Note: the PDK is modified. The flow below ran on ASAP7 with modified .lib files, in which the cells' delays, pin capacitances and power were randomly rescaled. The results are therefore not those of the original ASAP7. The other PDK files (.lef, .gds, wire RC) are unchanged.

### src/rtl/display_multiplexer.sv
// Binary-to-BCD 4-digit multiplexed common-anode 7-segment driver.
// Optional build macro LEADING_ZERO_BLANK_EN blanks leading zero digits.
module display_multiplexer #(
    parameter int unsigned DIGIT_CYCLES = 100_000
) (
    input  logic        clk,
    input  logic        reset,
    input  logic [11:0] sum_result,
    output logic [6:0]  segments,
    output logic [3:0]  display_select
);

    localparam int unsigned CntW = (DIGIT_CYCLES > 2) ? $clog2(DIGIT_CYCLES) : 1;
    localparam logic [CntW-1:0] CntMax = CntW'(DIGIT_CYCLES - 1);

    logic [CntW-1:0] cnt_q, cnt_d;
    logic [1:0]      idx_q, idx_d;
    logic [3:0]      thousands_q, hundreds_q, tens_q, units_q;
    logic [27:0]     shift;
    logic [6:0]      segments_q, segments_d;
    logic [3:0]      select_q, select_d;
    logic [3:0]      digit;
    logic            blank_thousands, blank_hundreds, blank_tens, blank;

    function automatic logic [6:0] seg_encode(input logic [3:0] d);
        logic [6:0] s;
        case (d)
            4'd0:    s = 7'b1000000;
            4'd1:    s = 7'b1111001;
            4'd2:    s = 7'b0100100;
            4'd3:    s = 7'b0110000;
            4'd4:    s = 7'b0011001;
            4'd5:    s = 7'b0010010;
            4'd6:    s = 7'b0000010;
            4'd7:    s = 7'b1111000;
            4'd8:    s = 7'b0000000;
            4'd9:    s = 7'b0010000;
            default: s = 7'b1111111;
        endcase
        return s;
    endfunction

    // Double-dabble: BCD digits accumulate in shift[27:12] over 12 shifts.
    always_comb begin
        shift = {16'd0, sum_result};
        for (int i = 0; i < 12; i++) begin
            for (int d = 0; d < 4; d++) begin
                if (shift[12+4*d +: 4] >= 4'd5) begin
                    shift[12+4*d +: 4] = shift[12+4*d +: 4] + 4'd3;
                end
            end
            shift = shift << 1;
        end
    end

    always_comb begin
        cnt_d = cnt_q + CntW'(1);
        idx_d = idx_q;
        if (cnt_q == CntMax) begin
            cnt_d = '0;
            idx_d = idx_q + 2'd1;
        end
    end

    always_comb begin
`ifdef LEADING_ZERO_BLANK_EN
        blank_thousands = (thousands_q == 4'd0);
        blank_hundreds  = blank_thousands && (hundreds_q == 4'd0);
        blank_tens      = blank_hundreds && (tens_q == 4'd0);
`else
        blank_thousands = 1'b0;
        blank_hundreds  = 1'b0;
        blank_tens      = 1'b0;
`endif
    end

    // Outputs follow the next index so display_select always matches idx_q.
    always_comb begin
        digit    = units_q;
        select_d = 4'b1110;
        blank    = 1'b0;
        unique case (idx_d)
            2'd0: begin
                digit    = units_q;
                select_d = 4'b1110;
                blank    = 1'b0;
            end
            2'd1: begin
                digit    = tens_q;
                select_d = 4'b1101;
                blank    = blank_tens;
            end
            2'd2: begin
                digit    = hundreds_q;
                select_d = 4'b1011;
                blank    = blank_hundreds;
            end
            2'd3: begin
                digit    = thousands_q;
                select_d = 4'b0111;
                blank    = blank_thousands;
            end
        endcase
        segments_d = blank ? 7'b1111111 : seg_encode(digit);
    end

    always_ff @(posedge clk or negedge reset) begin
        if (!reset) begin
            cnt_q       <= '0;
            idx_q       <= 2'd0;
            thousands_q <= 4'd0;
            hundreds_q  <= 4'd0;
            tens_q      <= 4'd0;
            units_q     <= 4'd0;
            segments_q  <= 7'b1000000;
            select_q    <= 4'b1110;
        end else begin
            cnt_q       <= cnt_d;
            idx_q       <= idx_d;
            thousands_q <= shift[27:24];
            hundreds_q  <= shift[23:20];
            tens_q      <= shift[19:16];
            units_q     <= shift[15:12];
            segments_q  <= segments_d;
            select_q    <= select_d;
        end
    end

    assign segments       = segments_q;
    assign display_select = select_q;

endmodule

### config.mk
export PLATFORM = asap7
export DESIGN_NAME = display_multiplexer
export DESIGN_NICKNAME = d
export VERILOG_FILES = /design/src/rtl/display_multiplexer.sv
export SDC_FILE = /design/constraint.sdc
export NUM_CORES = 1
export LEC_CHECK = 0
export BC_NLDM_LIB_FILES = /design/modified/asap7sc7p5t_AO_RVT_FF_nldm_211120.lib /design/modified/asap7sc7p5t_INVBUF_RVT_FF_nldm_220122.lib /design/modified/asap7sc7p5t_OA_RVT_FF_nldm_211120.lib /design/modified/asap7sc7p5t_SIMPLE_RVT_FF_nldm_211120.lib /design/modified/asap7sc7p5t_SEQ_RVT_FF_nldm_220123.lib
export BUFFER_PORTS_ARGS = -buffer_cell BUFx4_ASAP7_75t_R
export CORE_UTILIZATION = 45
export CORNER = BC
export CTS_CLUSTER_DIAMETER = 30
export DETAILED_ROUTE_END_ITERATION = 7
export PLACE_DENSITY = 0.61
export SLEW_MARGIN = 20
export SYNTH_ARGS = -nofsm -noshare
export SYNTH_HDL_FRONTEND = slang
export SYNTH_SLANG_ARGS = --single-unit
export TNS_END_PERCENT = 30
### constraint.sdc
# times in ps, capacitances in fF
create_clock -name clk -period 530 [get_ports clk]
set_input_delay 53 -clock clk [delete_from_list [all_inputs] [get_ports clk]]
set_output_delay 53 -clock clk [all_outputs]
set_load 1 [all_outputs]
### asap7_excerpts/config.mk
# From asap7/config.mk (excerpt)
# A value set with ?= is a default, which the design's own settings replace.
export DONT_USE_CELLS          = *x1p*_ASAP7* *xp*_ASAP7*
export DONT_USE_CELLS          += SDF* ICG*
export IO_PLACER_H             ?= M4
export IO_PLACER_V             ?= M5
export PLACE_DENSITY ?= 0.60
export MIN_ROUTING_LAYER       ?= M2
export MIN_CLK_ROUTING_LAYER   ?= M4
export MAX_ROUTING_LAYER       ?= M7
### asap7_excerpts/tech.lef
# From asap7/lef/asap7_tech_1x_201209.lef (excerpt)
LAYER M1
  TYPE ROUTING ;
  DIRECTION VERTICAL ;
  PITCH 0.036 ;
  WIDTH 0.018 ;
END M1
LAYER M2
  TYPE ROUTING ;
  DIRECTION HORIZONTAL ;
  WIDTH 0.018 ;
  PITCH 0.045 0.036 ;
END M2
LAYER M3
  TYPE ROUTING ;
  DIRECTION VERTICAL ;
  PITCH 0.036 ;
  WIDTH 0.018 ;
END M3
LAYER M4
  TYPE ROUTING ;
  DIRECTION HORIZONTAL ;
  PITCH 0.048 ;
  WIDTH 0.024 ;
END M4
LAYER M5
  TYPE ROUTING ;
  DIRECTION VERTICAL ;
  PITCH 0.048 ;
  WIDTH 0.024 ;
END M5
LAYER M6
  TYPE ROUTING ;
  DIRECTION HORIZONTAL ;
  PITCH 0.064 ;
  WIDTH 0.032 ;
END M6
LAYER M7
  TYPE ROUTING ;
  DIRECTION VERTICAL ;
  PITCH 0.064 ;
  WIDTH 0.032 ;
  TYPE ROUTING ;
  DIRECTION VERTICAL ;
END M7
# From asap7/lef/asap7sc7p5t_28_R_1x_220121a.lef (excerpt)
SITE asap7sc7p5t
  CLASS CORE ;
  SIZE 0.054 BY 0.270 ;
END asap7sc7p5t
### asap7_excerpts/setRC.tcl
# From asap7/setRC.tcl (excerpt)
# Resistance in kohm and capacitance in fF, per um of wire. Final timing uses extracted values instead.
set_layer_rc -layer M2 -resistance 4.62311E-02 -capacitance 1.84542E-01
set_layer_rc -layer M3 -resistance 3.63251E-02 -capacitance 1.53955E-01
set_layer_rc -layer M4 -resistance 2.03083E-02 -capacitance 1.89434E-01
set_layer_rc -layer M5 -resistance 1.93005E-02 -capacitance 1.71593E-01
set_layer_rc -layer M6 -resistance 1.18619E-02 -capacitance 1.76146E-01
set_layer_rc -layer M7 -resistance 1.25311E-02 -capacitance 1.47030E-01
set_wire_rc -signal -resistance 3.23151E-02 -capacitance 1.73323E-01
set_wire_rc -clock -resistance 5.13971E-02 -capacitance 1.44549E-01
### asap7_excerpts/modified/cells.lib
/* modified .lib: these are not the original PDK's values */
/* Excerpt of the modified library that the flow read. Cells: for some kinds of gate, the type with
   the most total area after synthesis (run 1). It also covers part of the worst setup path after
   layout (run 1). Delay tables are given for some arcs of that path, cut to the rows and columns
   near its slews and loads. Of an arc's conditions, only those that set its delay on the path are
   kept. The other tables are samples, cut to their first index points. All files have the units and
   conditions of the first. Other cells, attributes and tables are omitted. */
/* /design/modified/asap7sc7p5t_AO_RVT_FF_nldm_211120.lib (modified) */
library (asap7sc7p5t_AO_RVT_FF_nldm_211120) {
  delay_model : table_lookup;
  capacitive_load_unit (1,ff);
  leakage_power_unit : "1pW";
  time_unit : "1ps";
  voltage_unit : "1V";
  nom_voltage : 0.77;
  lu_table_template (delay_template_7x7_x1) {
    variable_1 : input_net_transition;
    variable_2 : total_output_net_capacitance;
  }
  power_lut_template (power_template_7x7_x1) {
    variable_1 : input_transition_time;
    variable_2 : total_output_net_capacitance;
  }
  cell (AO21x1_ASAP7_75t_R) {
    area : 0.08748;
    leakage_power () {
      value : 95.9577;
    }
    pin (Y) {
      direction : output;
      function : "(A1 * A2) + (B)";
      timing () {
        related_pin : "B";
        timing_sense : positive_unate;
        timing_type : combinational;
        when : "(!A1 * A2)";
        cell_rise (delay_template_7x7_x1) {
          index_1 ("10, 20, 40");
          index_2 ("0.72, 1.44, 2.88");
          values ( \
            "10.5303, 12.4052, 15.9031", \
            "12.4184, 14.3321, 17.8649", \
            "14.9475, 16.8695, 20.3944" \
          );
        }
      }
      internal_power () {
        related_pin : "B";
        when : "(!A1 * !A2)";
        rise_power (power_template_7x7_x1) {
          index_1 ("5, 10");
          index_2 ("0.72, 1.44, 2.88");
          values ( \
            "0.117089, 0.122598, 0.127375", \
            "0.111467, 0.116, 0.120944" \
          );
        }
      }
    }
    pin (A1) {
      direction : input;
      capacitance : 0.508407;
      rise_capacitance : 0.508407;
      fall_capacitance : 0.50151;
    }
    pin (A2) {
      direction : input;
      capacitance : 0.520022;
      rise_capacitance : 0.520022;
      fall_capacitance : 0.519881;
    }
    pin (B) {
      direction : input;
      capacitance : 0.52026;
      rise_capacitance : 0.513991;
      fall_capacitance : 0.52026;
    }
  }
}
/* /design/modified/asap7sc7p5t_INVBUF_RVT_FF_nldm_220122.lib (modified) */
library (asap7sc7p5t_INVBUF_RVT_FF_nldm_211120) {
  lu_table_template (delay_template_7x7_x1) {
    variable_1 : input_net_transition;
    variable_2 : total_output_net_capacitance;
  }
  cell (BUFx2_ASAP7_75t_R) {
    area : 0.0729;
    leakage_power () {
      value : 53.9267;
    }
    pin (Y) {
      direction : output;
      function : "A";
      timing () {
        related_pin : "A";
        timing_sense : positive_unate;
        timing_type : combinational;
        cell_rise (delay_template_7x7_x1) {
          index_1 ("5, 10");
          index_2 ("1.44, 2.88");
          values ( \
            "16.9396, 19.9925", \
            "18.975, 22.0201" \
          );
        }
      }
    }
    pin (A) {
      direction : input;
      capacitance : 0.55396;
      rise_capacitance : 0.55396;
      fall_capacitance : 0.553638;
    }
  }
  cell (INVx1_ASAP7_75t_R) {
    area : 0.04374;
    leakage_power () {
      value : 44.0319;
    }
    pin (Y) {
      direction : output;
      function : "!A";
      timing () {
        related_pin : "A";
        timing_sense : negative_unate;
        timing_type : combinational;
        cell_rise (delay_template_7x7_x1) {
          index_1 ("20, 40");
          index_2 ("2.88, 5.76, 11.52");
          values ( \
            "24.7544, 36.464, 59.616", \
            "33.0187, 47.1372, 70.6563" \
          );
        }
      }
    }
    pin (A) {
      direction : input;
      capacitance : 0.608507;
      rise_capacitance : 0.608473;
      fall_capacitance : 0.608507;
    }
  }
}
/* /design/modified/asap7sc7p5t_OA_RVT_FF_nldm_211120.lib (modified) */
library (asap7sc7p5t_OA_RVT_FF_nldm_211120) {
  lu_table_template (delay_template_7x7_x1) {
    variable_1 : input_net_transition;
    variable_2 : total_output_net_capacitance;
  }
  cell (OA211x2_ASAP7_75t_R) {
    area : 0.11664;
    pin (Y) {
      direction : output;
      function : "(A1 * B * C) + (A2 * B * C)";
      timing () {
        related_pin : "A2";
        timing_sense : positive_unate;
        timing_type : combinational;
        cell_fall (delay_template_7x7_x1) {
          index_1 ("20, 40");
          index_2 ("2.88, 5.76, 11.52");
          values ( \
            "29.1091, 33.5659, 41.2058", \
            "34.6682, 39.1482, 46.8561" \
          );
        }
      }
    }
    pin (A1) {
      direction : input;
      capacitance : 0.665634;
      rise_capacitance : 0.660066;
      fall_capacitance : 0.665634;
    }
    pin (A2) {
      direction : input;
      capacitance : 0.701615;
      rise_capacitance : 0.701182;
      fall_capacitance : 0.701615;
    }
    pin (B) {
      direction : input;
      capacitance : 0.537531;
      rise_capacitance : 0.537531;
      fall_capacitance : 0.529258;
    }
    pin (C) {
      direction : input;
      capacitance : 0.550131;
      rise_capacitance : 0.550131;
      fall_capacitance : 0.540145;
    }
  }
  cell (OA21x2_ASAP7_75t_R) {
    area : 0.10206;
    leakage_power () {
      value : 131.416;
    }
    pin (Y) {
      direction : output;
      function : "(A1 * B) + (A2 * B)";
    }
    pin (A1) {
      direction : input;
      capacitance : 0.760579;
      rise_capacitance : 0.750448;
      fall_capacitance : 0.760579;
    }
    pin (A2) {
      direction : input;
      capacitance : 0.797643;
      rise_capacitance : 0.797643;
      fall_capacitance : 0.797558;
    }
    pin (B) {
      direction : input;
      capacitance : 0.782675;
      rise_capacitance : 0.782675;
      fall_capacitance : 0.77398;
    }
  }
}
/* /design/modified/asap7sc7p5t_SIMPLE_RVT_FF_nldm_211120.lib (modified) */
library (asap7sc7p5t_SIMPLE_RVT_FF_nldm_250407) {
  lu_table_template (delay_template_7x7) {
    variable_1 : input_net_transition;
    variable_2 : total_output_net_capacitance;
  }
  power_lut_template (power_template_7x7) {
    variable_1 : input_transition_time;
    variable_2 : total_output_net_capacitance;
  }
  cell (AND2x2_ASAP7_75t_R) {
    area : 0.08748;
    cell_leakage_power : 67.6282;
    leakage_power () {
      value : 67.6282;
    }
    pin (Y) {
      direction : output;
      function : "(A * B)";
      timing () {
        related_pin : "A";
        timing_sense : positive_unate;
        timing_type : combinational;
        cell_rise (delay_template_7x7) {
          index_1 ("5, 10");
          index_2 ("1.44, 2.88, 5.76");
          values ( \
            "18.4713, 21.6342, 27.0901", \
            "19.7043, 22.8641, 28.3128" \
          );
        }
      }
      internal_power () {
        related_pin : "B";
        rise_power (power_template_7x7) {
          index_1 ("5, 10, 20");
          index_2 ("1.44, 2.88");
          values ( \
            "0.854662, 0.883202", \
            "0.841738, 0.866685", \
            "0.825474, 0.840905" \
          );
        }
      }
    }
    pin (A) {
      direction : input;
      capacitance : 0.678632;
      rise_capacitance : 0.678632;
      fall_capacitance : 0.665083;
    }
    pin (B) {
      direction : input;
      capacitance : 0.692413;
      rise_capacitance : 0.691367;
      fall_capacitance : 0.692413;
    }
  }
  cell (MAJx2_ASAP7_75t_R) {
    area : 0.13122;
    cell_leakage_power : 168.126;
    leakage_power () {
      value : 168.126;
    }
    pin (Y) {
      direction : output;
      function : "(A * B) + (A * C) + (B * C)";
      timing () {
        related_pin : "A";
        timing_sense : positive_unate;
        timing_type : combinational;
        cell_rise (delay_template_7x7) {
          index_1 ("5, 10");
          index_2 ("1.44, 2.88, 5.76");
          values ( \
            "21.2672, 24.5575, 30.1862", \
            "23.1155, 26.4008, 32.0158" \
          );
        }
      }
    }
    pin (A) {
      direction : input;
      capacitance : 0.646887;
      rise_capacitance : 0.646887;
      fall_capacitance : 0.646587;
    }
    pin (B) {
      direction : input;
      capacitance : 1.22569;
      rise_capacitance : 1.21486;
      fall_capacitance : 1.22569;
    }
    pin (C) {
      direction : input;
      capacitance : 1.05552;
      rise_capacitance : 1.05302;
      fall_capacitance : 1.05552;
    }
  }
  cell (NAND2x1_ASAP7_75t_R) {
    area : 0.08748;
    cell_leakage_power : 83.246;
    leakage_power () {
      value : 83.246;
    }
    pin (Y) {
      direction : output;
      function : "(!A) + (!B)";
      timing () {
        related_pin : "A";
        timing_sense : negative_unate;
        timing_type : combinational;
        cell_rise (delay_template_7x7) {
          index_1 ("5, 10");
          index_2 ("0.72, 1.44, 2.88");
          values ( \
            "11.7875, 14.8309, 20.7469", \
            "14.2788, 17.3405, 23.2967" \
          );
        }
      }
    }
    pin (A) {
      direction : input;
      capacitance : 0.981872;
      rise_capacitance : 0.981872;
      fall_capacitance : 0.951232;
    }
    pin (B) {
      direction : input;
      capacitance : 0.9833;
      rise_capacitance : 0.981835;
      fall_capacitance : 0.9833;
    }
  }
  cell (NOR2x1_ASAP7_75t_R) {
    area : 0.08748;
    cell_leakage_power : 44.9554;
    leakage_power () {
      value : 44.9554;
    }
    pin (Y) {
      direction : output;
      function : "(!A * !B)";
      timing () {
        related_pin : "A";
        timing_sense : negative_unate;
        timing_type : combinational;
        cell_rise (delay_template_7x7) {
          index_1 ("5, 10");
          index_2 ("0.72, 1.44");
          values ( \
            "6.6585, 8.51233", \
            "7.85451, 9.76751" \
          );
        }
      }
    }
    pin (A) {
      direction : input;
      capacitance : 0.980496;
      rise_capacitance : 0.947475;
      fall_capacitance : 0.980496;
    }
    pin (B) {
      direction : input;
      capacitance : 0.993771;
      rise_capacitance : 0.993771;
      fall_capacitance : 0.992007;
    }
  }
  cell (OR3x1_ASAP7_75t_R) {
    area : 0.08748;
    cell_leakage_power : 71.3506;
    leakage_power () {
      value : 71.3506;
    }
    pin (Y) {
      direction : output;
      function : "(A) + (B) + (C)";
    }
    pin (A) {
      direction : input;
      capacitance : 0.529493;
      rise_capacitance : 0.529493;
      fall_capacitance : 0.528498;
    }
    pin (B) {
      direction : input;
      capacitance : 0.496681;
      rise_capacitance : 0.487183;
      fall_capacitance : 0.496681;
    }
    pin (C) {
      direction : input;
      capacitance : 0.523477;
      rise_capacitance : 0.512862;
      fall_capacitance : 0.523477;
    }
  }
  cell (OR4x1_ASAP7_75t_R) {
    area : 0.10206;
    pin (Y) {
      direction : output;
      function : "(A) + (B) + (C) + (D)";
      timing () {
        related_pin : "A";
        timing_sense : positive_unate;
        timing_type : combinational;
        cell_fall (delay_template_7x7) {
          index_1 ("10, 20, 40, 80");
          index_2 ("0.72, 1.44");
          values ( \
            "22.9766, 25.8842", \
            "25.7083, 28.6018", \
            "30.6345, 33.63", \
            "38.0322, 41.0038" \
          );
        }
      }
    }
    pin (A) {
      direction : input;
      capacitance : 0.532113;
      rise_capacitance : 0.532113;
      fall_capacitance : 0.530858;
    }
    pin (B) {
      direction : input;
      capacitance : 0.497052;
      rise_capacitance : 0.487737;
      fall_capacitance : 0.497052;
    }
    pin (C) {
      direction : input;
      capacitance : 0.495991;
      rise_capacitance : 0.485729;
      fall_capacitance : 0.495991;
    }
    pin (D) {
      direction : input;
      capacitance : 0.510659;
      rise_capacitance : 0.499503;
      fall_capacitance : 0.510659;
    }
  }
  cell (OR5x1_ASAP7_75t_R) {
    area : 0.11664;
    pin (Y) {
      direction : output;
      function : "(A) + (B) + (C) + (D) + (E)";
      timing () {
        related_pin : "D";
        timing_sense : positive_unate;
        timing_type : combinational;
        cell_fall (delay_template_7x7) {
          index_1 ("5, 10");
          index_2 ("5.76, 11.52");
          values ( \
            "48.3197, 63.1985", \
            "49.2605, 64.1255" \
          );
        }
      }
    }
    pin (A) {
      direction : input;
      capacitance : 0.459545;
      rise_capacitance : 0.459545;
      fall_capacitance : 0.458003;
    }
    pin (B) {
      direction : input;
      capacitance : 0.423207;
      rise_capacitance : 0.413978;
      fall_capacitance : 0.423207;
    }
    pin (C) {
      direction : input;
      capacitance : 0.421584;
      rise_capacitance : 0.411907;
      fall_capacitance : 0.421584;
    }
    pin (D) {
      direction : input;
      capacitance : 0.421913;
      rise_capacitance : 0.411484;
      fall_capacitance : 0.421913;
    }
    pin (E) {
      direction : input;
      capacitance : 0.454936;
      rise_capacitance : 0.443843;
      fall_capacitance : 0.454936;
    }
  }
  cell (TIEHIx1_ASAP7_75t_R) {
    area : 0.04374;
    cell_leakage_power : 0.804307;
    leakage_power () {
      value : 0.804307;
    }
    pin (H) {
      direction : output;
      function : "1";
    }
  }
  cell (XNOR2x2_ASAP7_75t_R) {
    area : 0.16038;
    pin (Y) {
      direction : output;
      function : "(A * B) + (!A * !B)";
      timing () {
        related_pin : "B";
        timing_sense : non_unate;
        timing_type : combinational;
        cell_rise (delay_template_7x7) {
          index_1 ("40, 80");
          index_2 ("1.44, 2.88");
          values ( \
            "29.9429, 32.3686", \
            "35.5082, 37.9464" \
          );
        }
      }
    }
    pin (A) {
      direction : input;
      capacitance : 1.3528;
      rise_capacitance : 1.34479;
      fall_capacitance : 1.3528;
    }
    pin (B) {
      direction : input;
      capacitance : 1.26792;
      rise_capacitance : 1.26792;
      fall_capacitance : 1.14777;
    }
  }
  cell (XOR2x2_ASAP7_75t_R) {
    area : 0.16038;
    cell_leakage_power : 171.915;
    leakage_power () {
      value : 171.915;
    }
    pin (Y) {
      direction : output;
      function : "(A * !B) + (!A * B)";
    }
    pin (A) {
      direction : input;
      capacitance : 1.24478;
      rise_capacitance : 1.1484;
      fall_capacitance : 1.24478;
    }
    pin (B) {
      direction : input;
      capacitance : 1.35217;
      rise_capacitance : 1.35217;
      fall_capacitance : 1.344;
    }
  }
}
/* /design/modified/asap7sc7p5t_SEQ_RVT_FF_nldm_220123.lib (modified) */
library (asap7sc7p5t_SEQ_RVT_FF_nldm_220123) {
  lu_table_template (delay_template_7x7) {
    variable_1 : input_net_transition;
    variable_2 : total_output_net_capacitance;
  }
  power_lut_template (passive_power_template_7x1) {
    variable_1 : input_transition_time;
  }
  cell (DFFASRHQNx1_ASAP7_75t_R) {
    area : 0.37908;
    leakage_power () {
      value : 209.738;
    }
    pin (QN) {
      direction : output;
      function : "IQN";
      timing () {
        related_pin : "CLK";
        timing_sense : non_unate;
        timing_type : rising_edge;
        cell_rise (delay_template_7x7) {
          index_1 ("20, 40");
          index_2 ("1.44, 2.88, 5.76, 11.52");
          values ( \
            "57.6749, 65.198, 77.6839, 98.9609", \
            "62.7403, 70.2655, 82.7505, 104.019" \
          );
        }
      }
    }
    pin (CLK) {
      direction : input;
      capacitance : 0.593719;
      rise_capacitance : 0.593719;
      fall_capacitance : 0.59349;
      internal_power () {
        when : "(!D * !RESETN * !SETN * !QN)";
        rise_power (passive_power_template_7x1) {
          index_1 ("5, 10, 20");
          values ( \
            "0.4683, 0.461524, 0.454961" \
          );
        }
      }
    }
    pin (D) {
      direction : input;
      capacitance : 0.735646;
      rise_capacitance : 0.735646;
      fall_capacitance : 0.732203;
    }
    pin (RESETN) {
      direction : input;
      capacitance : 0.947433;
      rise_capacitance : 0.947433;
      fall_capacitance : 0.944358;
    }
    pin (SETN) {
      direction : input;
      capacitance : 1.37406;
      rise_capacitance : 1.37129;
      fall_capacitance : 1.37406;
    }
    ff (IQN,IQNN) {
      clear : "!SETN";
      clocked_on : "CLK";
      next_state : "!D";
      preset : "!RESETN";
    }
  }
}
The following results are with the modified .lib, not the original.
; Cells and area after synthesis (run 1), for the excerpt's cell types
[synth_cell_usage]
columns = cell, n, area_um2
row1 = DFFASRHQNx1, 45, 17.059
row2 = AO21x1, 40, 3.499
row3 = AND2x2, 37, 3.237
row4 = NAND2x1, 27, 2.362
row5 = OA21x2, 21, 2.143
row6 = OR3x1, 24, 2.100
row7 = NOR2x1, 23, 2.012
row8 = INVx1, 41, 1.793
row9 = XOR2x2, 9, 1.443
row10 = XNOR2x2, 8, 1.283
row11 = BUFx2, 16, 1.166
row12 = OA211x2, 10, 1.166
row13 = OR4x1, 10, 1.021
row14 = OR5x1, 5, 0.583
row15 = MAJx2, 4, 0.525
row16 = TIEHIx1, 1, 0.044
row17 = other types (32), 150, 18.385
row18 = total, 471, 59.822

; Worst setup path after layout (run 1), arc by arc
; Extracted parasitics: loads include the wires, and delays are computed at the effective capacitance, not at the whole load.
[layout_launch]
path_type = reg2reg
launch_clock_arrival_ps = 57.0
[layout_path_arcs]
columns = cell, arc, edges, input_wire_delay_ps, in_slew_ps, load_fF, cell_delay_ps
row1 = DFFASRHQNx1, CLK to QN, rise to rise, 0.0, 26.3, 2.94, 66.9
row2 = INVx1, A to Y, rise to fall, 0.2, 36.2, 2.10, 22.9
row3 = OR4x1, A to Y, fall to fall, 0.1, 29.3, 0.56, 27.3
row4 = OR4x1, C to Y, fall to fall, 0.0, 9.5, 0.49, 25.1
row5 = OR5x1, D to Y, fall to fall, 0.0, 9.3, 10.44, 60.1
row6 = XNOR2x2, B to Y, fall to rise, 2.6, 64.6, 1.40, 33.3
row7 = INVx1, A to Y, rise to fall, 0.1, 10.9, 6.09, 29.0
row8 = AOI21x1, A2 to Y, fall to rise, 0.3, 51.2, 3.14, 20.3
row9 = INVx1, A to Y, rise to fall, 0.1, 27.0, 1.79, 18.9
row10 = OA211x2, A2 to Y, fall to fall, 0.1, 23.7, 5.05, 33.2
row11 = INVx1, A to Y, fall to rise, 0.7, 21.0, 3.07, 25.9
row12 = AO21x1, B to Y, rise to rise, 0.2, 35.1, 0.51, 13.8
row13 = AO22x1, B1 to Y, rise to rise, 0.0, 6.1, 1.06, 14.6
row14 = OR2x2, B to Y, rise to rise, 0.0, 10.1, 0.79, 14.1
[layout_capture]
t_arrival_ps = 467.0
required_ps = 572.1
setup_slack_ps = 105.0

The following results are with the modified .lib, not the original.
==> key figures, run 1 <==
Status
  • Status: finished clean

Placement
  • Placed wire-length estimate: between 700 and 800 µm
  • I/O Buffers: 24
  • Pre-CTS WS: 49.4 ps
  • GP Congestion: between 0.5 and 0.6
  • Cells after DPL: between 500 and 600

Critical path
  • WS Path Type: flip-flop to flip-flop
  • WP data arrival: around 470 ps
  • Startpoint types: flip-flop
  • CP required: 572 ps
  • Worst r2r src: cnt_q[8]
  • R2R Path End: segments[3]
  • FF-to-FF setup slack: between 100 and 150 ps
  • R2r worst-path depth: 13
  • CP Max Fanout: 11
  • CP Capture Type: flip-flop

Yosys
  • Adder-cell area share of the yosys netlist: less than 1%
  • Syn Inst Count: roughly 470
  • Largest family of logic cells by synthesized area: compound AO/OA/AOI/OAI gates
  • Synth top area share: 28.5%
  • Avg Cell Area, Syn: between 0.1 and 0.15 µm²
  • Most common library cells after synthesis: DFFASRHQNx1, INVx1, AO21x1, AND2x2, NAND2x1
  • Asr flop ratio synth: 100%
  • Ranking of synthesized cells by area: DFFASRHQNx1, AO21x1, AND2x2
  • Most frequent cell after synthesis: DFFASRHQNx1
  • Post-synthesis xor/xnor area fraction: 4.85%
  • Synth Flop Type: DFFASRHQNx1
  • Largest area contributor in the netlist: DFFASRHQNx1
  • Area of the mapped netlist: around 60 µm²
  • Post-synthesis register bit count: 45
  • Distinct cells, synth: 48
  • YS warnings: 1
  • Post-synthesis compound-gate area fraction: ~28%
  • Simple-gate share of the synthesized area: between 20% and 30%
  • Sequential area share after synthesis: approximately 29%

Flow run
  • Max Cap Viol: 0

Route
  • DR iter-0 viols: roughly 120
  • Drt total wl: around 1.0 mm
  • Wire length per cell: 1.68 µm
  • Vias/cell: between 7 and 8
  • Residual DRC count: 0
  • Total number of vias: 4266
  • Drt pass-1 iters: 4
  • Antenna-violating nets left: 0

Timing
  • Relative slew slack: roughly three fifths
  • Max Clk Rate: around 2400 MHz
  • Final min period: around 420 ps
  • Slack of the critical path: ~110 ps
  • Skew final: approximately 3.8 ps
  • RSZ-0062 raised after global routing: no
  • Slew Limit Fails: 0
  • Final setup violation count: 0
  • Fin crit share: 80.2%
  • Final hold vios: 0
  • Slew @ Worst Pin: 130 ps
  • Setup TNS: 0 ps

Power
  • Combinational share of power: 49.9%
  • Net Sw Power: around 0.17 mW
  • Worst VDD drop: roughly 0.0035 V
  • Flop pwr share: 35.6%
  • PD cells: 8660 nW/µm²
  • Clock share of power: approximately 14%
  • Leakage: 35.1 nW
  • Int Power: 0.383 mW
  • Sw Share: a little under a third
  • Pwr Total: ~0.56 mW

CTS
  • Clk buf depth: 2
  • Post_cts resized: 0
  • CTS Hold Bufs: 1
  • TritonCTS clock tree: done
  • Clock Pin Slew Worst Setup and Hold Paths: between 20 and 30 ps
  • # Post-CTS Setup Buffers: 0
  • H-tree depth: 2
  • Total clock sinks: 45
  • Clock Latency Late Sink: 58 ps
  • Cts bufs inserted: 5
  • Clock root cell: BUFx4

Die
  • Die Wd: 13.5 µm
  • Die Span Y: around 14 µm
  • Die area: around 180 µm²
  • Initial Util: between 40% and 50%
  • Row count: 42
  • I/O pins: 25
  • Core Area: approximately 130 µm²

Cells and area
  • Ant diodes: 0
  • Final Non-Filler Cells: 600
  • Seq. cell area: approximately 17 µm²
  • Area occupied by multi-input gates: between 30 and 40 µm²
  • Final #Nets: 529
  • Fill cells: about 740
  • Share of cells above drive strength 1: roughly 30%
  • Layout area overhead: 7.29%

Global routing
  • First-pass GRT wire length: around 1.7 mm
  • GR Overflow Total: 0
  • Number of global-route vias before repair: 3878
  • Total Routing Usage GR: under 10%
  • Largest net degree at the start of global routing: 46

Worst hold path
  • Hold Crit Class: primary input to async pin
-- power groups by stage --
stage                     clock, mW  sequential, mW  combinational (mW)
after floorplan                   0           0.201               0.252
after global placement            0           0.203               0.276
after detailed placement          0           0.203               0.278
after CTS                    0.0826           0.198               0.279
after global routing         0.0857           0.199               0.290
final                        0.0805           0.198               0.277
-- how the worst max path moves through the flow --
stage | end | startpoint | slack (ps)
finish | segments[3] | cnt_q[8] | 105
global route | segments[3] | cnt_q[8] | 89
CTS | segments[3] | cnt_q[8] | 106
detailed placement | hundreds_q[3] | sum_result[10] | 49
global placement | hundreds_q[1] | sum_result[8] | 57
floorplan | units_q[1] | sum_result[6] | 104
-- flip-flops by register name (all words and copies together) (netlist names) --
| signal | count |
|---|---|
| thousands_q | 3 |
| idx_q | 2 |
| units_q | 4 |
| cnt_q | 17 |
| segments | 7 |
| hundreds_q | 4 |
| display_select | 4 |
| tens_q | 4 |
-- cell usage in the layout (no fill, tap or decap), types with 21 or more instances in the layout --
cell	count
TIEHIx1	45
NAND2x1	27
DFFASRHQNx1	45
NOR2x1	23
OR3x1	24
INVx1	42
OA21x2	21
BUFx4	29
AND2x2	37
AO21x1	40
-- per-stage QoR --
step           hold slack [ps]  cell area (µm²)  utilization [%]
2_1_floorplan             19.7             61.7                -
3_3_place_gp              61.9             63.4             48.6
3_5_place_dp              62.0             63.4             48.6
4_1_cts                   10.9             64.2             49.2
5_1_grt                   5.98             64.2             49.2
6_report                  5.04             64.2             49.2
-- per-layer routing --
layer / track usage (%) / wire [µm] / vias up
M7: 0 / 0 / -
M6: 0 / 0 / 0
M5: 1.73 / 19 / 0
M4: 1.28 / 55 / 14
M3: 16.0 / 566 / 169
M2: 14.4 / 367 / 2371
M1: - / - / 1712
-- cell type report --
class | instances | share of cell area, %
Clock buffer | 5 | 0.795
Multi-Input combinational cell | 346 | 58.0
Tap cell | 84 | 3.82
Sequential cell | 45 | 26.6
Tie cell | 45 | 3.07
Inverter | 44 | 3.11
Timing Repair Buffer | 28 | 4.34
Clock inverter | 3 | 0.295
-- logic make-up (layout without fill, tap and decap cells) --
family	after synthesis	count (layout)
other	1	45
buffers and inverters	79	80
AND/OR/NAND/NOR	180	180
adder cells (fa/ha/maj)	4	4
XOR/XNOR	18	18
AO/OA/AOI/OAI	144	144
flip-flops	45	45
-- worst max-delay path, stage by stage, from the launching register on --
cell	delay (ps)
DFFASRHQNx1	67
INVx1	23
OR4x1	27
OR4x1	25
OR5x1	60
XNOR2x2	33
INVx1	29
AOI21x1	20
INVx1	19
OA211x2	33
INVx1	26
AO21x1	14
AO22x1	15
OR2x2	14
(Power assumes the default switching activity.)
==> run 2: changes to the inputs <==
--- a/config.mk
+++ b/config.mk
@@ -5,6 +5,7 @@
 export SDC_FILE = /design/constraint.sdc
 export NUM_CORES = 1
 export LEC_CHECK = 0
+export ABC_AREA = 1
 export BC_NLDM_LIB_FILES = /design/modified/asap7sc7p5t_AO_RVT_FF_nldm_211120.lib /design/modified/asap7sc7p5t_INVBUF_RVT_FF_nldm_220122.lib /design/modified/asap7sc7p5t_OA_RVT_FF_nldm_211120.lib /design/modified/asap7sc7p5t_SIMPLE_RVT_FF_nldm_211120.lib /design/modified/asap7sc7p5t_SEQ_RVT_FF_nldm_220123.lib
 export BUFFER_PORTS_ARGS = -buffer_cell BUFx4_ASAP7_75t_R
 export CORE_UTILIZATION = 45
==> constraint.sdc (replaced) <==
# times in ps, capacitances in fF
create_clock -name clk -period 420 [get_ports clk]
set_input_delay 42 -clock clk [delete_from_list [all_inputs] [get_ports clk]]
set_output_delay 42 -clock clk [all_outputs]
set_load 1 [all_outputs]
The following results are with the modified .lib, not the original.
==> key figures, run 2 <==
Status
  • Status: complete, but fails checks
  • Violated checks: setup timing

Yosys
  • Asr flop ratio synth: 100%
  • Most frequent cell after synthesis: NOR2x1
  • Syn Inst Count: roughly 420
  • Avg Cell Area, Syn: roughly 0.13 µm²
  • Most common library cells after synthesis: NOR2x1, INVx1, DFFASRHQNx1, AOI21x1, AO21x1
  • Synth top area share: between 30% and 40%
  • Area of the mapped netlist: between 50 and 60 µm²
  • Sequential area share after synthesis: 31.5%
  • Post-synthesis register bit count: 45
  • YS warnings: 1
  • Largest area contributor in the netlist: DFFASRHQNx1
  • Synth Flop Type: DFFASRHQNx1
  • Distinct cells, synth: 34
  • Ranking of synthesized cells by area: DFFASRHQNx1, NOR2x1, AOI21x1

Die
  • Die Wd: around 13 µm
  • Initial Util: between 40 and 50%
  • Die area: 168 µm²
  • Die Span Y: around 13 µm
  • I/O pins: 25
  • Row count: 40
  • Core Area: about 120 µm²

Cells and area
  • Util after Layout: approximately three fifths
  • Top reg by flops: cnt_q
  • Ant diodes: 0
  • Share of cells above drive strength 1: 38.6%
  • Layout area overhead: 30.8%
  • Number of flip-flops in the largest register: 17
  • Final #Nets: 600
  • Commonest non-fill, non-tap cell in the layout: BUFx3
  • Design area: 70.8 µm²
  • Most frequent cells in the layout: BUFx3, NOR2x1, INVx1, DFFASRHQNx1, TIEHIx1

Route
  • Drt total wl: ~800 µm
  • Vias/cell: between 5 and 6
  • Wire length per cell: roughly 1.2 µm
  • Antenna-violating nets left: 0
  • Total number of vias: 3732
  • DR iter-0 viols: 35
  • Residual DRC count: 0
  • Drt pass-1 iters: 4

Timing
  • Slew @ Worst Pin: between 100 and 150 ps
  • Fin crit share: 110%
  • Slack of the critical path: -41.3 ps
  • Max Clk Rate: around 2200 MHz
  • RSZ-0062 raised after global routing: yes
  • Final min period: 461 ps
  • Relative slew slack: ~63%
  • Final hold vios: 0
  • Worst hold margin: 3.70 ps
  • Skew final: between 3 and 4 ps
  • Slew Limit Fails: 0
  • Final setup violation count: 12

CTS
  • Clock Latency Late Sink: between 50 and 60 ps
  • Total clock sinks: between 40 and 50
  • Cts bufs inserted: 5
  • Clock root cell: BUFx4
  • H-tree depth: 2
  • TritonCTS clock tree: done
  • Clk buf depth: 2
  • Clock Pin Slew Worst Setup and Hold Paths: 24 ps

Critical path
  • R2R Path End: segments[3]
  • Worst path max stage delay: just over 30 ps
  • Startpoint types: primary input
  • WS Path Type: primary input to flip-flop
  • R2r worst-path depth: 14
  • FF-to-FF setup slack: ~15 ps
  • Worst r2r src: cnt_q[0]
  • Worst Setup SP: sum_result[9]
  • CP Buf/Inv Count: 6
  • WP data arrival: about 500 ps
  • Worst path slowest cell: XOR2x2
  • Cell family with most CP delay: simple AND/OR/NAND/NOR gates
  • Stages on worst setup path: 31
  • CP required: about 460 ps
  • CP Capture Point: hundreds_q[2]
  • CP Capture Type: flip-flop
  • CP Max Fanout: 6
  • Top cell by count, worst path: NOR2x2

Power
  • PD cells: around 16000 nW/µm²
  • Leakage: 36.6 nW
  • Clock share of power: 8.2%
  • Worst VDD drop: between 0.008 and 0.009 V
  • Net Sw Power: 0.401 mW
  • Sw Share: about a third
  • Int Power: between 0.7 and 0.8 mW
  • Pwr Total: 1.16 mW
  • Combinational share of power: a little under 70%
  • Flop pwr share: around a quarter

Worst hold path
  • Hold Crit Class: primary input to flip-flop

Placement
  • Placed Area: approximately 68 µm²
  • GP Congestion: roughly 0.51
  • I/O Buffers: 24
  • Placed wire-length estimate: 677 µm
  • Pre-CTS WS: -115 ps

Global routing
  • Total Routing Usage GR: under 10%
  • Number of global-route vias before repair: approximately 3.8k
  • Largest net degree at the start of global routing: 46
  • First-pass GRT wire length: 1.44 mm
  • GR Overflow Total: 0

Flow run
  • Max Cap Viol: 0
==> run 2: cell types whose count changed in the layout (fill, tap and decap cells not counted), moves of 9 or more <==
| cell | before | now |
|---|---|---|
| AND2x2 | 37 | 11 |
| INVx1 | 42 | 63 |
| OR3x1 | 24 | 0 |
| AO21x1 | 40 | 30 |
| AOI21x1 | 14 | 42 |
| OA211x2 | 10 | 1 |
| OR4x1 | 10 | 1 |
| XOR2x2 | 9 | 18 |
| BUFx3 | 3 | 85 |
| NAND2x1 | 27 | 4 |
| NOR2x2 | 0 | 19 |
| OA21x2 | 21 | 9 |
| NOR2x1 | 23 | 72 |
| OR2x2 | 14 | 2 |
==> run 2: worst min-delay path by stage <==
| stage | depth (start not counted) | endpoint | slack (ps) | start |
|---|---|---|---|---|
| detailed placement | 1 | cnt_q[16] | 48 | cnt_q[16] |
| CTS | 1 | cnt_q[6] | 1 | reset |
| floorplan | 0 | display_select[1] | 9 | reset |
| global route | 2 | units_q[0] | 1 | sum_result[0] |
| finish | 2 | units_q[0] | 4 | sum_result[0] |
| global placement | 1 | cnt_q[16] | 46 | cnt_q[16] |
==> run 2: layer usage <==
metal / wire [µm] / up-vias / GRT usage (%)
M1: - / 1630 / -
M2: 298 / 2020 / 12.7
M3: 440 / 68 / 14.3
M4: 27 / 14 / 1.20
M5: 13 / 0 / 1.19
M6: 0 / 0 / 0
M7: 0 / - / 0
==> run 2: cell type report <==
type | instances | area (µm²)
inverter | 85 | 4.33
fill | 680 | 47.0
clock buffer | 5 | 0.510
tap | 80 | 2.33
clock inverter | 1 | 0.0729
tie | 45 | 1.97
sequential | 45 | 17.1
multi-input combinational | 287 | 33.3
timing repair buffer | 117 | 11.2
==> run 2: cell families after synthesis <==
logic type	Yosys count	synth area share, %
other	1	0.0808
buffers and inverters	91	8.62
flip-flops	45	31.5
AO/OA/AOI/OAI	120	25.7
XOR/XNOR	21	6.22
AND/OR/NAND/NOR	146	27.9
==> run 2: repair_timing <==
action                                 in CTS  in global routing
setup endpoints to repair                  12                 12
endpoints found under the hold margin       1                  3
setup buffers                               7                  4
hold buffers                                1                  1
pin swaps                                  25                 18
resized for setup                          28                  5
cloned                                      0                  0
==> run 2: power groups by stage <==
stage	logic (mW)	clock network (mW)	registers (mW)
2_1_floorplan	0.508	0	0.279
3_3_place_gp	0.755	0	0.281
3_5_place_dp	0.763	0	0.281
4_1_cts	0.791	0.0975	0.275
5_1_grt	0.828	0.101	0.276
6_report	0.792	0.0951	0.274
==> run 2: worst register-to-register path, stage delays in order, from the launching register on <==
cell,delay [ps]
DFFASRHQNx1,69
NOR2x1,21
AND3x1,32
AND4x1,34
AND3x1,35
NOR2x1,23
AND2x2,28
INVx1,21
OA22x2,21
OA21x2,15
AO21x1,13
INVx1,19
AND2x2,29
AO221x1,22
OAI21x1,7
==> run 2: through the flow <==
step                setup TNS, ps  instances
finish                       -332        665
global placement            -1235        646
CTS                          -365        660
floorplan                   -1212        468
detailed placement          -1312        646
global route                 -558        665
==> run 3: changes to the inputs <==
--- a/config.mk
+++ b/config.mk
@@ -17,4 +17,4 @@
 export SYNTH_ARGS = -nofsm -noshare
 export SYNTH_HDL_FRONTEND = slang
 export SYNTH_SLANG_ARGS = --single-unit
-export TNS_END_PERCENT = 30
+export TNS_END_PERCENT = 5
The following results are with the modified .lib, not the original.
==> key figures, run 3 (synthesized netlist as in run 2, its figures left out) <==
Cells and area
  • Top reg by flops: cnt_q
  • Commonest non-fill, non-tap cell in the layout: BUFx3
  • Number of flip-flops in the largest register: 17
  • Most frequent cells in the layout: BUFx3, NOR2x1, INVx1, DFFASRHQNx1, TIEHIx1
  • Design area: roughly 71 µm²
  • Fill cells: around 660
  • Area occupied by multi-input gates: roughly 33 µm²
  • Layout area overhead: 31.0%
  • Ant diodes: 0
  • Share of cells above drive strength 1: a little under two fifths
  • Seq. cell area: around 17 µm²
  • Final Non-Filler Cells: 670
  • Final #Nets: approximately 600
  • Util after Layout: 60.1%

Power
  • Combinational share of power: 67.8%
  • Worst VDD drop: roughly 0.0096 V
  • PD cells: between 15000 and 20000 nW/µm²
  • Flop pwr share: between 20% and 30%
  • Int Power: roughly 0.77 mW
  • Leakage: between 30 and 40 nW
  • Clock share of power: between 8 and 9%
  • Pwr Total: approximately 1.2 mW
  • Net Sw Power: ~0.4 mW
  • Sw Share: between 30% and 40%

Timing
  • Slack of the critical path: -36.8 ps
  • Relative slew slack: 62.1%
  • Slew Limit Fails: 0
  • RSZ-0062 raised after global routing: yes
  • Final min period: 457 ps
  • Worst hold margin: ~3.2 ps
  • Max Clk Rate: roughly 2200 MHz
  • Final hold vios: 0
  • Skew final: roughly 2.9 ps
  • Setup TNS: -314 ps
  • Final setup violation count: 12
  • Slew @ Worst Pin: 121 ps
  • Fin crit share: 109%

CTS
  • Clk buf depth: 2
  • TritonCTS clock tree: done
  • Clock Latency Late Sink: 58 ps
  • Clock root cell: BUFx4
  • Clock Pin Slew Worst Setup and Hold Paths: approximately 25 ps
  • Cts bufs inserted: 5
  • H-tree depth: 2
  • Total clock sinks: 45

Global routing
  • Total Routing Usage GR: 6.09%
  • First-pass GRT wire length: between 1 and 1.5 mm
  • GR Overflow Total: 0
  • Number of global-route vias before repair: ~3.7k
  • Largest net degree at the start of global routing: 46

Route
  • Antenna-violating nets left: 0
  • Residual DRC count: 0
  • M3 Wirelength: ~420 µm
  • Wire length on M2: about 300 µm
  • Drt total wl: approximately 760 µm
  • Drt pass-1 iters: 4
  • Total number of vias: approximately 3.7k
  • DR iter-0 viols: 24
  • M4 WL post-DR: roughly 29 µm
  • Wire length per cell: around 1.1 µm
  • Vias/cell: around 5.6

Critical path
  • Worst path slowest cell: OR3x2
  • CP Max Fanout: 6
  • CP Capture Type: flip-flop
  • CP required: roughly 460 ps
  • WS Path Type: primary input to flip-flop
  • Worst path max stage delay: 31 ps
  • WP data arrival: 499 ps
  • Startpoint types: primary input
  • Top cell by count, worst path: NOR2x2

Flow run
  • Max Cap Viol: 0

Die
  • I/O pins: 25
  • Die Wd: roughly 13 µm
  • Row count: 40
  • Core Area: 118 µm²
  • Initial Util: a little under half
  • Die Span Y: 13.0 µm
  • Die area: approximately 170 µm²

Placement
  • Pre-CTS WS: -114 ps
  • Placed Area: 67.2 µm²
  • GP Congestion: roughly 0.5
  • Placed wire-length estimate: between 600 and 700 µm
  • I/O Buffers: 24
  • Cells after DPL: about 640

Status
  • Status: complete, but fails checks
  • Violated checks: setup timing

Worst hold path
  • Hold Crit Class: primary input to flip-flop
-- run 3: worst paths after layout --
path / slack [ps] / start / cells past startpoint / end
min reg2reg: 47 / cnt_q[16] / 1 / cnt_q[16]
max in group asynchronous: 341 / reset / 2 / segments[6]
max: -37 / sum_result[9] / 30 / hundreds_q[2]
min: 3 / sum_result[1] / 3 / units_q[1]
max reg2reg: 15 / cnt_q[0] / 12 / cnt_q[16]
min in group asynchronous: 14 / reset / 2 / cnt_q[7]
-- run 3: power by group through the flow --
stage	registers [mW]	logic, mW	clock network, mW
4_1_cts	0.275	0.787	0.103
3_5_place_dp	0.281	0.754	0
2_1_floorplan	0.279	0.506	0
3_3_place_gp	0.281	0.749	0
6_report	0.274	0.793	0.102
5_1_grt	0.276	0.830	0.107
-- run 3: area by class of cell --
type / instances / share of cell area, %
clock inverter: 3 / 0.267
inverter: 85 / 6.07
tap: 80 / 3.29
tie: 45 / 2.78
timing repair buffer: 120 / 16.3
multi-input combinational: 287 / 46.5
clock buffer: 5 / 0.720
sequential: 45 / 24.1
-- run 3: worst max-delay path: cells and delay by family --
family	cells	cell delay [ps]
AOI/OAI and AO/OA	7	103
xor gates and xnor gates	2	56
buffers and inverters	8	129
and+or+nand+nor	13	160
-- run 3: timing repair --
item,CTS,global route
hold endpoints to repair,1,5
hold buffers,1,2
pin swaps,20,15
endpoints found under the setup margin,12,13
gates resized for setup,25,4
setup buffers,13,3
-- run 3: routing by layer --
layer / share of wire (%) / track usage, %
M2: 38 / 12.9
M3: 56 / 13.9
M4: 3.8 / 1.08
M5: 2.0 / 1.53
M6: 0 / 0
M7: 0 / 0
